<file path="src/rtl/serial_buffer_ctrl.sv">
// Serial word receiver feeding an internal RAM, with a send-triggered serial replay of the whole buffer.
// Frames: 1 start bit, DATA_W data bits LSB first, 1 stop bit; CLKS_PER_BIT clocks per bit.
module serial_buffer_ctrl #(
    parameter int unsigned DATA_W       = 16,
    parameter int unsigned ADDR_W       = 8,
    parameter int unsigned CLKS_PER_BIT = 4
) (
    input  logic            sysclk,
    input  logic            reset,
    input  logic            write,
    input  logic            send,
    input  logic            serialIn,
    output logic            out_fin,
    output logic            busy,
    output logic            done,
    output logic [ADDR_W:0] count,
    output logic            overflow,
    output logic            frm_err
);
    localparam int unsigned DEPTH = 2 ** ADDR_W;
    localparam int unsigned CW    = ADDR_W + 1;
    localparam int unsigned CNT_W = $clog2(CLKS_PER_BIT);
    localparam int unsigned BIT_W = $clog2(DATA_W);

    localparam logic [CNT_W-1:0] HALF_M1  = CNT_W'(CLKS_PER_BIT / 2 - 1);
    localparam logic [CNT_W-1:0] CPB_M1   = CNT_W'(CLKS_PER_BIT - 1);
    localparam logic [BIT_W-1:0] LAST_BIT = BIT_W'(DATA_W - 1);
    localparam logic [CW-1:0]    FULL     = CW'(DEPTH);

    localparam logic [1:0] RX_IDLE  = 2'd0;
    localparam logic [1:0] RX_START = 2'd1;
    localparam logic [1:0] RX_DATA  = 2'd2;
    localparam logic [1:0] RX_STOP  = 2'd3;

    localparam logic [2:0] TX_IDLE  = 3'd0;
    localparam logic [2:0] TX_FETCH = 3'd1;
    localparam logic [2:0] TX_START = 3'd2;
    localparam logic [2:0] TX_DATA  = 3'd3;
    localparam logic [2:0] TX_STOP  = 3'd4;

    logic [2:0]        sync_q, sync_d;
    logic              rx_s, rx_prev;

    logic [1:0]        rx_state_q, rx_state_d;
    logic [CNT_W-1:0]  rx_cnt_q, rx_cnt_d;
    logic [BIT_W-1:0]  rx_bit_q, rx_bit_d;
    logic [DATA_W-1:0] rx_shift_q, rx_shift_d;
    logic              rx_store_c, rx_ferr_c, rx_ovf_c;

    logic [1:0]        send_q, send_d;
    logic              req_c;
    logic [2:0]        tx_state_q, tx_state_d;
    logic [CNT_W-1:0]  tx_cnt_q, tx_cnt_d;
    logic [BIT_W-1:0]  tx_bit_q, tx_bit_d;
    logic [DATA_W-1:0] tx_shift_q, tx_shift_d;
    logic [ADDR_W-1:0] rd_ptr_q, rd_ptr_d;
    logic              out_fin_q, out_fin_d;
    logic              busy_q, busy_d;
    logic              done_q, done_d;
    logic              tx_clr_c;

    logic [CW-1:0]     count_q, count_d;
    logic              overflow_q, overflow_d;
    logic              frm_err_q, frm_err_d;

    logic [DATA_W-1:0] mem [DEPTH];
    logic [DATA_W-1:0] rd_data_q;

    // Two synchroniser stages plus one history stage for falling-edge detection.
    assign sync_d  = {sync_q[1:0], serialIn};
    assign rx_s    = sync_q[1];
    assign rx_prev = sync_q[2];

    // Receive FSM; held idle whenever playback owns the buffer.
    always_comb begin
        rx_state_d = rx_state_q;
        rx_cnt_d   = rx_cnt_q;
        rx_bit_d   = rx_bit_q;
        rx_shift_d = rx_shift_q;
        rx_store_c = 1'b0;
        rx_ferr_c  = 1'b0;
        rx_ovf_c   = 1'b0;
        if (busy_q) begin
            rx_state_d = RX_IDLE;
        end else begin
            case (rx_state_q)
                RX_IDLE: begin
                    if (rx_prev && !rx_s) begin
                        rx_state_d = RX_START;
                        rx_cnt_d   = '0;
                    end
                end
                RX_START: begin
                    if (rx_cnt_q == HALF_M1) begin
                        rx_cnt_d   = '0;
                        rx_bit_d   = '0;
                        rx_state_d = rx_s ? RX_IDLE : RX_DATA;
                    end else begin
                        rx_cnt_d = rx_cnt_q + CNT_W'(1);
                    end
                end
                RX_DATA: begin
                    if (rx_cnt_q == CPB_M1) begin
                        rx_cnt_d   = '0;
                        rx_shift_d = {rx_s, rx_shift_q[DATA_W-1:1]};
                        if (rx_bit_q == LAST_BIT) begin
                            rx_state_d = RX_STOP;
                        end else begin
                            rx_bit_d = rx_bit_q + BIT_W'(1);
                        end
                    end else begin
                        rx_cnt_d = rx_cnt_q + CNT_W'(1);
                    end
                end
                RX_STOP: begin
                    if (rx_cnt_q == CPB_M1) begin
                        rx_state_d = RX_IDLE;
                        if (!rx_s) begin
                            rx_ferr_c = 1'b1;
                        end else if (write) begin
                            if (count_q == FULL) begin
                                rx_ovf_c = 1'b1;
                            end else begin
                                rx_store_c = 1'b1;
                            end
                        end
                    end else begin
                        rx_cnt_d = rx_cnt_q + CNT_W'(1);
                    end
                end
                default: rx_state_d = RX_IDLE;
            endcase
        end
    end

    // Transmit FSM: one fetch cycle per word, then start/data/stop.
    always_comb begin
        send_d     = {send_q[0], send};
        req_c      = send_q[0] && !send_q[1];
        tx_state_d = tx_state_q;
        tx_cnt_d   = tx_cnt_q;
        tx_bit_d   = tx_bit_q;
        tx_shift_d = tx_shift_q;
        rd_ptr_d   = rd_ptr_q;
        out_fin_d  = out_fin_q;
        busy_d     = busy_q;
        done_d     = 1'b0;
        tx_clr_c   = 1'b0;
        case (tx_state_q)
            TX_IDLE: begin
                out_fin_d = 1'b1;
                if (req_c && (count_q != '0)) begin
                    tx_state_d = TX_FETCH;
                    busy_d     = 1'b1;
                    rd_ptr_d   = '0;
                end
            end
            TX_FETCH: begin
                tx_state_d = TX_START;
                tx_cnt_d   = '0;
                out_fin_d  = 1'b0;
            end
            TX_START: begin
                if (tx_cnt_q == CPB_M1) begin
                    tx_state_d = TX_DATA;
                    tx_cnt_d   = '0;
                    tx_bit_d   = '0;
                    out_fin_d  = rd_data_q[0];
                    tx_shift_d = {1'b0, rd_data_q[DATA_W-1:1]};
                end else begin
                    tx_cnt_d = tx_cnt_q + CNT_W'(1);
                end
            end
            TX_DATA: begin
                if (tx_cnt_q == CPB_M1) begin
                    tx_cnt_d = '0;
                    if (tx_bit_q == LAST_BIT) begin
                        tx_state_d = TX_STOP;
                        out_fin_d  = 1'b1;
                    end else begin
                        tx_bit_d   = tx_bit_q + BIT_W'(1);
                        out_fin_d  = tx_shift_q[0];
                        tx_shift_d = {1'b0, tx_shift_q[DATA_W-1:1]};
                    end
                end else begin
                    tx_cnt_d = tx_cnt_q + CNT_W'(1);
                end
            end
            TX_STOP: begin
                if (tx_cnt_q == CPB_M1) begin
                    if ((CW'(rd_ptr_q) + CW'(1)) < count_q) begin
                        rd_ptr_d   = rd_ptr_q + ADDR_W'(1);
                        tx_state_d = TX_FETCH;
                    end else begin
                        tx_state_d = TX_IDLE;
                        busy_d     = 1'b0;
                        done_d     = 1'b1;
                        tx_clr_c   = 1'b1;
                    end
                end else begin
                    tx_cnt_d = tx_cnt_q + CNT_W'(1);
                end
            end
            default: begin
                tx_state_d = TX_IDLE;
                busy_d     = 1'b0;
                out_fin_d  = 1'b1;
            end
        endcase
    end

    // Fill count and sticky error flags; store and clear never coincide since RX idles while busy.
    always_comb begin
        count_d    = count_q;
        overflow_d = overflow_q | rx_ovf_c;
        frm_err_d  = frm_err_q | rx_ferr_c;
        if (tx_clr_c) begin
            count_d = '0;
        end else if (rx_store_c) begin
            count_d = count_q + CW'(1);
        end
    end

    always_ff @(posedge sysclk or negedge reset) begin
        if (!reset) begin
            sync_q     <= '1;
            rx_state_q <= RX_IDLE;
            rx_cnt_q   <= '0;
            rx_bit_q   <= '0;
            rx_shift_q <= '0;
            send_q     <= '0;
            tx_state_q <= TX_IDLE;
            tx_cnt_q   <= '0;
            tx_bit_q   <= '0;
            tx_shift_q <= '0;
            rd_ptr_q   <= '0;
            out_fin_q  <= 1'b1;
            busy_q     <= 1'b0;
            done_q     <= 1'b0;
            count_q    <= '0;
            overflow_q <= 1'b0;
            frm_err_q  <= 1'b0;
        end else begin
            sync_q     <= sync_d;
            rx_state_q <= rx_state_d;
            rx_cnt_q   <= rx_cnt_d;
            rx_bit_q   <= rx_bit_d;
            rx_shift_q <= rx_shift_d;
            send_q     <= send_d;
            tx_state_q <= tx_state_d;
            tx_cnt_q   <= tx_cnt_d;
            tx_bit_q   <= tx_bit_d;
            tx_shift_q <= tx_shift_d;
            rd_ptr_q   <= rd_ptr_d;
            out_fin_q  <= out_fin_d;
            busy_q     <= busy_d;
            done_q     <= done_d;
            count_q    <= count_d;
            overflow_q <= overflow_d;
            frm_err_q  <= frm_err_d;
        end
    end

    // Buffer RAM: contents survive reset, read has one cycle of latency.
    always_ff @(posedge sysclk) begin
        if (rx_store_c) begin
            mem[count_q[ADDR_W-1:0]] <= rx_shift_q;
        end
        rd_data_q <= mem[rd_ptr_q];
    end

    assign out_fin  = out_fin_q;
    assign busy     = busy_q;
    assign done     = done_q;
    assign count    = count_q;
    assign overflow = overflow_q;
    assign frm_err  = frm_err_q;

endmodule

</file>
<file path="config.mk">
export PLATFORM = asap7
export DESIGN_NAME = serial_buffer_ctrl
export DESIGN_NICKNAME = d
export VERILOG_FILES = /design/src/rtl/serial_buffer_ctrl.sv
export SDC_FILE = /design/constraint.sdc
export NUM_CORES = 2
export LEC_CHECK = 0
export ABC_AREA = 1
export BUFFER_PORTS_ARGS = -buffer_cell BUFx2_ASAP7_75t_R
export CAP_MARGIN = 30
export CORE_MARGIN = 1.5
export CORE_UTILIZATION = 45
export CORNER = TC
export CTS_CLUSTER_DIAMETER = 8
export DETAILED_ROUTE_END_ITERATION = 10
export SLEW_MARGIN = 20
export SYNTH_ARGS = -nofsm -noshare
export SYNTH_HDL_FRONTEND = slang
export SYNTH_SLANG_ARGS = --single-unit
</file>
<file path="constraint.sdc">
# times in ps, capacitances in fF
create_clock -name sysclk -period 540 [get_ports sysclk]
set_input_delay 0 -clock sysclk [delete_from_list [all_inputs] [get_ports sysclk]]
set_output_delay 0 -clock sysclk [all_outputs]
set_load 3 [all_outputs]
</file>
<file path="asap7_excerpts/config.mk">
# Excerpt of asap7/config.mk
# A value set with ?= is a default, which the design's own settings replace.
export DONT_USE_CELLS          = *x1p*_ASAP7* *xp*_ASAP7*
export DONT_USE_CELLS          += SDF* ICG*
export IO_PLACER_H             ?= M4
export IO_PLACER_V             ?= M5
export PLACE_DENSITY ?= 0.60
export MIN_ROUTING_LAYER       ?= M2
export MIN_CLK_ROUTING_LAYER   ?= M4
export MAX_ROUTING_LAYER       ?= M7
</file>
<file path="asap7_excerpts/tech.lef">
# Excerpt of asap7/lef/asap7_tech_1x_201209.lef
LAYER M2
  TYPE ROUTING ;
  DIRECTION HORIZONTAL ;
  WIDTH 0.018 ;
  PITCH 0.045 0.036 ;
END M2
LAYER M3
  TYPE ROUTING ;
  DIRECTION VERTICAL ;
  PITCH 0.036 ;
  WIDTH 0.018 ;
END M3
LAYER M4
  TYPE ROUTING ;
  DIRECTION HORIZONTAL ;
  PITCH 0.048 ;
  WIDTH 0.024 ;
END M4
LAYER M5
  TYPE ROUTING ;
  DIRECTION VERTICAL ;
  PITCH 0.048 ;
  WIDTH 0.024 ;
END M5
LAYER M6
  TYPE ROUTING ;
  DIRECTION HORIZONTAL ;
  PITCH 0.064 ;
  WIDTH 0.032 ;
END M6
LAYER M7
  TYPE ROUTING ;
  DIRECTION VERTICAL ;
  PITCH 0.064 ;
  WIDTH 0.032 ;
  TYPE ROUTING ;
  DIRECTION VERTICAL ;
END M7
# Excerpt of asap7/lef/asap7sc7p5t_28_R_1x_220121a.lef
SITE asap7sc7p5t
  CLASS CORE ;
  SIZE 0.054 BY 0.270 ;
END asap7sc7p5t
</file>
<file path="asap7_excerpts/setRC.tcl">
# Excerpt of asap7/setRC.tcl
# Resistance in kohm and capacitance in fF, per um of wire. Final timing uses extracted values instead.
set_layer_rc -layer M2 -resistance 4.62311E-02 -capacitance 1.84542E-01
set_layer_rc -layer M3 -resistance 3.63251E-02 -capacitance 1.53955E-01
set_layer_rc -layer M4 -resistance 2.03083E-02 -capacitance 1.89434E-01
set_layer_rc -layer M5 -resistance 1.93005E-02 -capacitance 1.71593E-01
set_layer_rc -layer M6 -resistance 1.18619E-02 -capacitance 1.76146E-01
set_layer_rc -layer M7 -resistance 1.25311E-02 -capacitance 1.47030E-01
set_wire_rc -signal -resistance 3.23151E-02 -capacitance 1.73323E-01
set_wire_rc -clock -resistance 5.13971E-02 -capacitance 1.44549E-01
</file>
<file path="asap7_excerpts/cells.lib">
/* Parts of the Liberty data used for synthesis and timing (excerpt, values as in the source). It
   holds, for a selection of cell families, the type with the most instances after synthesis. It
   also covers part of the worst setup path after layout. Some of that path's arcs have their delay
   table, with only the index points near the path's slews and loads. Units and nominal conditions,
   the same in each file, are given once. Other cells, attributes and tables are omitted. */
/* asap7/lib/NLDM/asap7sc7p5t_AO_RVT_TT_nldm_211120.lib.gz */
library (asap7sc7p5t_AO_RVT_TT_nldm_211120) {
  delay_model : table_lookup;
  capacitive_load_unit (1,ff);
  leakage_power_unit : "1pW";
  time_unit : "1ps";
  voltage_unit : "1V";
  nom_temperature : 25;
  nom_voltage : 0.7;
  operating_conditions (PVT_0P7V_25C) {
    process : 1;
    temperature : 25;
    voltage : 0.7;
  }
  lu_table_template (delay_template_7x7_x1) {
    variable_1 : input_net_transition;
    variable_2 : total_output_net_capacitance;
  }
  cell (AO21x1_ASAP7_75t_R) {
    area : 0.08748;
    leakage_power () {
      value : 121.333;
    }
    pin (Y) {
      direction : output;
      function : "(A1 * A2) + (B)";
      timing () {
        related_pin : "A2";
        timing_sense : positive_unate;
        timing_type : combinational;
        cell_fall (delay_template_7x7_x1) {
          index_1 ("80, 160, 320");
          index_2 ("0.72, 1.44");
          values ( \
            "35.1346, 38.3814", \
            "44.605, 48.0888", \
            "57.8188, 61.7924" \
          );
        }
      }
    }
    pin (A1) {
      direction : input;
      capacitance : 0.556025;
    }
    pin (A2) {
      direction : input;
      capacitance : 0.57002;
    }
    pin (B) {
      direction : input;
      capacitance : 0.570737;
    }
  }
}
/* asap7/lib/NLDM/asap7sc7p5t_INVBUF_RVT_TT_nldm_220122.lib.gz */
library (asap7sc7p5t_INVBUF_RVT_TT_nldm_211120) {
  lu_table_template (delay_template_7x7_x1) {
    variable_1 : input_net_transition;
    variable_2 : total_output_net_capacitance;
  }
  cell (BUFx6f_ASAP7_75t_R) {
    area : 0.1458;
    pin (Y) {
      direction : output;
      function : "A";
      timing () {
        related_pin : "A";
        timing_sense : positive_unate;
        timing_type : combinational;
        cell_fall (delay_template_7x7_x1) {
          index_1 ("10, 20, 40, 80, 160");
          index_2 ("2.88, 5.76, 11.52, 23.04, 46.08");
          values ( \
            "17.6858, 19.9362, 23.7036, 30.4251, 43.2495", \
            "21.2604, 23.4789, 27.2467, 33.9522, 46.7578", \
            "27.2737, 29.6023, 33.501, 40.2615, 53.0502", \
            "35.5785, 38.1133, 42.1747, 49.1103, 61.9839", \
            "46.8189, 49.6562, 54.0969, 61.3466, 74.2953" \
          );
        }
      }
    }
    pin (A) {
      direction : input;
      capacitance : 1.20287;
    }
  }
}
/* asap7/lib/NLDM/asap7sc7p5t_OA_RVT_TT_nldm_211120.lib.gz */
library (asap7sc7p5t_OA_RVT_TT_nldm_211120) {
  lu_table_template (delay_template_7x7_x1) {
    variable_1 : input_net_transition;
    variable_2 : total_output_net_capacitance;
  }
  cell (OA21x2_ASAP7_75t_R) {
    area : 0.10206;
    pin (Y) {
      direction : output;
      function : "(A1 * B) + (A2 * B)";
      timing () {
        related_pin : "A2";
        timing_sense : positive_unate;
        timing_type : combinational;
        cell_rise (delay_template_7x7_x1) {
          index_1 ("40, 80");
          index_2 ("1.44, 2.88");
          values ( \
            "30.4579, 34.2161", \
            "37.5219, 41.3087" \
          );
        }
      }
    }
    pin (A1) {
      direction : input;
      capacitance : 0.554684;
    }
    pin (A2) {
      direction : input;
      capacitance : 0.584891;
    }
    pin (B) {
      direction : input;
      capacitance : 0.572654;
    }
  }
}
/* asap7/lib/NLDM/asap7sc7p5t_SEQ_RVT_TT_nldm_220123.lib */
library (asap7sc7p5t_SEQ_RVT_TT_nldm_220123) {
  lu_table_template (delay_template_7x7) {
    variable_1 : input_net_transition;
    variable_2 : total_output_net_capacitance;
  }
  cell (DFFASRHQNx1_ASAP7_75t_R) {
    area : 0.37908;
    pin (QN) {
      direction : output;
      function : "IQN";
      timing () {
        related_pin : "CLK";
        timing_sense : non_unate;
        timing_type : rising_edge;
        cell_fall (delay_template_7x7) {
          index_1 ("10, 20, 40");
          index_2 ("2.88, 5.76");
          values ( \
            "68.9454, 82.3745", \
            "72.3062, 85.7377", \
            "77.9739, 91.4094" \
          );
        }
      }
    }
    pin (CLK) {
      direction : input;
      capacitance : 0.462899;
    }
    pin (D) {
      direction : input;
      capacitance : 0.561679;
    }
    pin (RESETN) {
      direction : input;
      capacitance : 0.73979;
    }
    pin (SETN) {
      direction : input;
      capacitance : 1.07945;
    }
    ff (IQN,IQNN) {
      clear : "!SETN";
      clocked_on : "CLK";
      next_state : "!D";
      preset : "!RESETN";
    }
  }
  cell (DFFHQNx1_ASAP7_75t_R) {
    area : 0.2916;
    leakage_power () {
      value : 229.737;
    }
    pin (QN) {
      direction : output;
      function : "IQN";
    }
    pin (CLK) {
      direction : input;
      capacitance : 0.474736;
    }
    pin (D) {
      direction : input;
      capacitance : 0.558822;
    }
    ff (IQN,IQNN) {
      clocked_on : "CLK";
      next_state : "!D";
    }
  }
}
/* asap7/lib/NLDM/asap7sc7p5t_SIMPLE_RVT_TT_nldm_211120.lib.gz */
library (asap7sc7p5t_SIMPLE_RVT_TT_nldm_211120) {
  lu_table_template (delay_template_7x7_x1) {
    variable_1 : input_net_transition;
    variable_2 : total_output_net_capacitance;
  }
  cell (NAND2x1_ASAP7_75t_R) {
    area : 0.08748;
    pin (Y) {
      direction : output;
      function : "(!A) + (!B)";
      timing () {
        related_pin : "A";
        timing_sense : negative_unate;
        timing_type : combinational;
        cell_rise (delay_template_7x7_x1) {
          index_1 ("40, 80");
          index_2 ("0.72, 1.44");
          values ( \
            "21.3315, 25.3203", \
            "29.1912, 34.8475" \
          );
        }
      }
    }
    pin (A) {
      direction : input;
      capacitance : 0.990183;
    }
    pin (B) {
      direction : input;
      capacitance : 0.990331;
    }
  }
  cell (NOR2x1_ASAP7_75t_R) {
    area : 0.08748;
    leakage_power () {
      value : 82.0628;
    }
    pin (Y) {
      direction : output;
      function : "(!A * !B)";
      timing () {
        related_pin : "A";
        timing_sense : negative_unate;
        timing_type : combinational;
        cell_fall (delay_template_7x7_x1) {
          index_1 ("20, 40, 80");
          index_2 ("5.76, 11.52, 23.04");
          values ( \
            "30.6636, 49.3392, 86.7716", \
            "37.7846, 56.781, 93.8669", \
            "50.833, 71.2877, 108.57" \
          );
        }
      }
    }
    pin (A) {
      direction : input;
      capacitance : 1.00136;
    }
    pin (B) {
      direction : input;
      capacitance : 1.01718;
    }
  }
}
</file>
## After elaboration in Yosys (flattened, before gate mapping)

Memories as Yosys holds them, arrays and structs flattened. A register that Yosys moved wholly into a read port is not among the register bits.
Cells that the tools add are included.

| cells by class | value |
|---|---|
| bitwise logic cells | 5 |
| muxes and demuxes | 70 |
| equal/unequal tests | 32 |
| $lt $le $gt $ge | 1 |
| add/sub/neg operators | 7 |
| reductions and logical operators | 25 |

Operators with widths:

| operator | count |
|---|---|
| $mux 16 | 3 |
| $pmux 16 s2 | 1 |
| $mux 1 | 28 |
| $ne 2x2->1 const B | 14 |
| $mux 2 | 13 |
| $mux 4 | 6 |
| $mux 8 | 3 |
| $mux 9 | 2 |
| $pmux 2 s4 | 2 |
| $pmux 4 s2 | 2 |
| $pmux 8 s2 | 1 |
| $mux 3 | 5 |
| $ne 3x3->1 const B | 5 |
| $pmux 3 s5 | 1 |
| $reduce_and 5->1 | 3 |
| $reduce_and 4->1 | 3 |
| $add 8x1->9 const B | 1 |
| $add 9x1->9 const B | 1 |
| $eq 9x9->1 const B | 1 |
| $lt 9x9->1 | 1 |
| $reduce_and 3->1 | 3 |
| $reduce_bool 9->1 | 1 |
| $add 4x1->4 const B | 2 |
| $add 8x1->8 const B | 1 |
| 21 further kinds | 37 |

| storage, ports and cells | value |
|---|---|
| bits in writable memories | 4096 |
| logic and storage cells | 158 |
| memories kept | 1 |
| bits in registers | 76 |

Memory list:

| memory | words | width | rd ports | clocked after Yosys merged registers in | wr ports | line | source |
|---|---|---|---|---|---|---|---|
| mem | 256 | 16 | 1 | 1 | 1 | 66 | `logic [DATA_W-1:0] mem [DEPTH];` |

## Longest topological paths before layout

| logic depth | value |
|---|---|
| depth in word-level cells | 9 |
| gate-level depth with buffers | 15 |

## Worst setup path before layout

Ideal clock, no wire load.

| timing path | value |
|---|---|
| kind | register -> register |
| start point | register count_q[1], in the netlist count[1] |
| end point | memory mem[193][12] |
| setup time | 17.5 ps |
| path slack | 145.7 ps |
| cell stages (with the launch flop) | 13 |
| required time | 522.5 ps |
| period minus slack after synthesis | 394.3 ps |
| buffers on the path | 3 |
| data arrival time | 376.8 ps |
| cells stage by stage | DFFASRHQNx1 > NAND2x2 > INVx1 > NAND2x1 > OR3x1 > BUFx6f > AND2x4 > BUFx12f > NAND2x2 > NOR2x2 > BUFx3 > NOR2x1 > AO21x2 |

| on the way | value |
|---|---|
| cells in the longest elaborated chain, start to end | 9 |

RTL lines:

| what | line | source |
|---|---|---|
| start, declared | 62 | `logic [CW-1:0] count_q, count_d;` |
| start signal, assigned | 258 | `count_q <= count_d;` |
| $eq 9x9->1 | 121 | `if (count_q == FULL) begin` |
| $mux 1 | 121 |  |
| $mux 1 | 120 | `end else if (write) begin` |
| $mux 1 | 118 | `if (!rx_s) begin` |
| $mux 1 | 116 | `if (rx_cnt_q == CPB_M1) begin` |
| $mux 1 | 86 | `case (rx_state_q)` |
| $mux 1 | 83 | `if (busy_q) begin` |
| $mux 1 | 266 | `if (rx_store_c) begin` |
| $mux 1 (not written as such) | 267 | `mem[count_q[ADDR_W-1:0]] <= rx_shift_q;` |
| end, declared | 66 |  |

Parallel ways exist; a longest one is shown, timed or not.

## Cells and area after synthesis, for the excerpt's cell types

Cells by type:

| library cell | count | area of all instances (um2) |
|---|---|---|
| AO21x1 | 5300 | 463.644 |
| NOR2x1 | 4339 | 379.576 |
| DFFHQNx1 | 4112 | 1199.059 |
| OA21x2 | 663 | 67.666 |
| NAND2x1 | 445 | 38.929 |
| DFFASRHQNx1 | 75 | 28.431 |
| BUFx6f | 51 | 7.436 |
| other types (34) | 6113 | 592.167 |
| all cells | 21098 | 2776.907 |

## Worst setup path after layout, arc by arc

With extracted wires. A load is pins plus wire; the timer also models wire resistance, so a delay can differ from the table's value at that load.

| start of the path | value |
|---|---|
| kind | register -> register |
| clock arrival at the launching flip-flop | 136.9 ps |

Arc by arc:

| library cell | arc | transitions | wire delay to the input (ps) | input slew (ps) | fanout | output load (fF) | cell delay (ps) | output arrival (ps) |
|---|---|---|---|---|---|---|---|---|
| DFFASRHQNx1 | CLK to QN | rise to fall | 0.0 | 15.6 | 3 | 4.32 | 77.4 | 214.3 |
| BUFx6f | A to Y | fall to fall | 0.2 | 49.4 | 3 | 4.29 | 30.2 | 244.8 |
| BUFx6f | A to Y | fall to fall | 0.5 | 11.5 | 9 | 22.85 | 24.2 | 269.5 |
| BUFx6f | A to Y | fall to fall | 17.4 | 62.3 | 5 | 8.53 | 34.6 | 321.5 |
| BUFx10 | A to Y | fall to fall | 1.5 | 19.1 | 81 | 74.15 | 30.1 | 353.1 |
| AO21x1 | A2 to Y | fall to fall | 84.8 | 267.7 | 1 | 0.69 | 53.3 | 491.3 |
| AO21x1 | B to Y | fall to fall | 0.1 | 15.4 | 1 | 1.42 | 26.3 | 517.6 |
| AOI21x1 | A2 to Y | fall to rise | 0.2 | 15.9 | 1 | 1.44 | 16.0 | 533.8 |
| OA21x2 | A2 to Y | rise to rise | 0.2 | 51.9 | 1 | 2.39 | 34.8 | 568.9 |
| OAI21x1 | A2 to Y | rise to fall | 0.5 | 18.5 | 1 | 3.31 | 18.4 | 587.8 |
| NAND2x1 | A to Y | fall to rise | 1.1 | 53.4 | 1 | 1.09 | 26.3 | 615.1 |
| NOR2x1 | A to Y | rise to fall | 0.1 | 28.4 | 1 | 5.88 | 33.0 | 648.2 |
| OAI22x1 | B2 to Y | fall to rise | 2.5 | 53.1 | 1 | 0.73 | 24.4 | 675.1 |

| end of the path | value |
|---|---|
| data arrival time | 675.1 ps |
| required time | 651.0 ps |
| path slack | -24.1 ps |

==> impl_metrics.toml <==
[run_status]
status = "complete, but fails checks"
violations = "setup timing"

[global_route]
use_m2_pct = 32.2
grt_overflow = 0
grtUsagem4_pct = 3.39
busiest_layer = "M2"
grt_pass1_vias = 159000
use_m3_pct = 26.1
grt_max_degree = 120
grt_pass1_wl_um = 106000
grt_usage_pct = 13.0

[place]
numPortBuffers = 18
hpwl_um = 47100
place.gp.congestion = 0.597
postPlaceCellArea_um2 = 2740

[detailed_routing]
via_per_inst = 8.77
drtIter0Drc = 4202
first_pass_iters = 5
num_vias = 188000
routed_wirelength_um = 75600
ant_nets = 0
wl_per_cell_um = 3.52
drcViolationCount = 0

[timing]
min_period_ps = 564
fin_crit_sh_pct = 104
fin_ws_ps = -24.1
hold_viol = 0
tightest_slew_ps = 284
clock_skew_ps = 17.5
maxSlewViolCount = 0
setup_viol = 3
max_freq_ghz = 1.77
slew_headroom_pct = 11.4

[synthesis]
yosys.area.top_type = "DFFHQNx1"
async_reset_ff_share_pct = 1.79
yosysUniqueCellTypes = 41
synth_compound_area_share_pct = 30.9
synth.yosys.warnings = 1
yosys.area_share.simple_pct = 18.2
synth_comb_area_leader = "compound AO/OA/AOI/OAI gates"
synth_top_area_share_pct = 43.2
synth-adder-area-share_pct = 0
ys_ff_latch = 4187
synth_area_leaders = "DFFHQNx1 43%, AO21x1 17%, NOR2x1 14%"
yosys_most_used_dff = "DFFHQNx1"
synth_xor_xnor_area_share_pct = 0.0404
syn_avg_cell_area_um2 = 0.132
synthCells = 21100
ys_seq_area_share_pct = 44.2
syn-cell-area_um2 = 2780

[clocking]
cts_buffers = 289
cts_tree = "built"
clk_latency_ps = 142
cts-root-buf = "BUFx16f"
path_clk_slew_ps = 20
clock_path_buffers = 4
cts-htree-levels = 5
post_cts_resized = 0
clock_sinks = 4187

[pwr]
irDropWorstVdd_uv = 4700
power_density_nw_per_um2 = 10700
power.leakage_nw = 2740

[die]
core_region_area_um2 = 6150
die_x_um = 81.6
die_y_um = 81.6
dieArea_um2 = 6650
start_util_pct = 45.2
rows = 290
ios = 19

[layout]
nets = 20200
layout-drive-gt1-share_pct = 14.6
diodes = 0
utilization_pct = 47.6
final_cell_mix = "5300 x AO21x1, 4339 x NOR2x1, 4112 x DFFHQNx1, 844 x AOI21x1, 719 x OAI21x1"
area_growth_pct = 5.40
layout_commonest_cell = "AO21x1"
stdcell_area_um2 = 2930

[worst_hold_path]
hold_path_class = "primary input to async pin"

[worst_setup_path]
arrival_ps = 675
crit_fanout = 81
start_kind = "flop"
worstPathRequired_ps = 651
worstSetupPathType = "flop to flop"
cp-end-kind = "flop"

[run]
cap_viol_max_count = 0
## worst max-delay path, cell delays in order (launching register included)
cell and delay (ps):
DFFASRHQNx1 77, BUFx6f 30, BUFx6f 24, BUFx6f 35
BUFx10 30, AO21x1 53, AO21x1 26, AOI21x1 16
OA21x2 35, OAI21x1 18, NAND2x1 26, NOR2x1 33
OAI22x1 24
## sequential cells by signal, summed over array words and instances (netlist names), 3 cells and up
signal,count
count,9
rx_shift_q,16
rd_ptr_q,8
sync_q,3
tx_shift_q,15
rx_bit_q,4
mem,4096
tx_state_q,3
tx_bit_q,4
rd_data_q,16
## area by class of cell
type | instances | area (um2)
inverters | 609 | 28.1
fillers | 30000 | 3220
clock inverters | 133 | 34.7
multi-input cells | 14200 | 1360
flip-flops and latches | 4187 | 1230
repair buffers | 819 | 96.2
well taps | 1018 | 29.7
clock buffers | 392 | 145
tie cells | 75 | 3.28
## per-stage QoR
step	hold WS, ps	cells	TNS [ps]	total power (W)	worst slack, ps
after global routing	27.3	21500	-2.05	0.0319	-1.15
after global placement	5.89	20900	0	0.0211	25.8
after detailed placement	5.57	20900	0	0.0211	23.3
after CTS	0.842	21500	0	0.0311	15.8
after floorplan	-26.7	21200	0	0.0188	146
final	41.0	21500	-45.4	0.0312	-24.1
## per-layer routing
layer	routed length, um	up-vias	share of wire (%)
M1	-	69200	-
M2	30700	108000	41
M3	35800	10100	47
M4	7740	756	10
M5	1420	6	1.9
M6	46	0	0.061
M7	0	-	0
## path summary, 6_finish.rpt
check / from / end / slack, ps / depth (start not counted)
min: reset / count[6]$_DFFE_PN0P_ / 41 / 10
max in group asynchronous: reset / sync_q[2]$_DFF_PN1_ / 412 / 10
max reg2reg: rd_ptr_q[0]$_DFFE_PN0P_ / rd_data_q[5]$_DFF_P_ / -24 / 12
min reg2reg: send_q[0]$_DFF_PN0_ / send_q[1]$_DFF_PN0_ / 46 / 1
max: rd_ptr_q[0]$_DFFE_PN0P_ / rd_data_q[5]$_DFF_P_ / -24 / 12
min in group sysclk: write / overflow$_DFF_PN0_ / 46 / 9
## cells by family (layout without fill, tap and decap cells)
family | Yosys count | in the layout
AOI/OAI and AO/OA | 8589 | 8589
xor gates and xnor gates | 7 | 7
and+or+nand+nor | 5650 | 5650
other | 1 | 75
DFF | 4187 | 4187
buffers and inverters | 2664 | 1953
## cell usage after synthesis (23+ instances only)
cell	count
NOR2x2	30
BUFx3	228
AND4x1	30
DFFASRHQNx1	75
NAND3x1	36
BUFx6f	51
AOI221x1	85
AO221x1	23
AND2x2	88
OA211x2	43
NOR2x1	4339
OAI22x1	133
NAND2x1	445
AO21x2	364
OA21x2	663
OR3x1	345
AOI22x1	55
OA22x2	342
AOI21x1	844
OAI21x1	719
AND3x1	262
DFFHQNx1	4112
NAND2x2	28
AO21x1	5300
BUFx5	27
BUFx2	1719
INVx1	590
## power breakdown
group          internal, W  switching (W)
sequential         0.00925      0.0000649
clock              0.00622        0.00396
combinational      0.00475        0.00695
total               0.0202         0.0110
## what timing repair did
item	4_1_cts	5_1_grt
setup endpoints to repair	0	16
endpoints found under the hold margin	85	0
hold buffers	34	0
setup buffers	0	8
No activity file was read; power rests on OpenSTA's default activity.
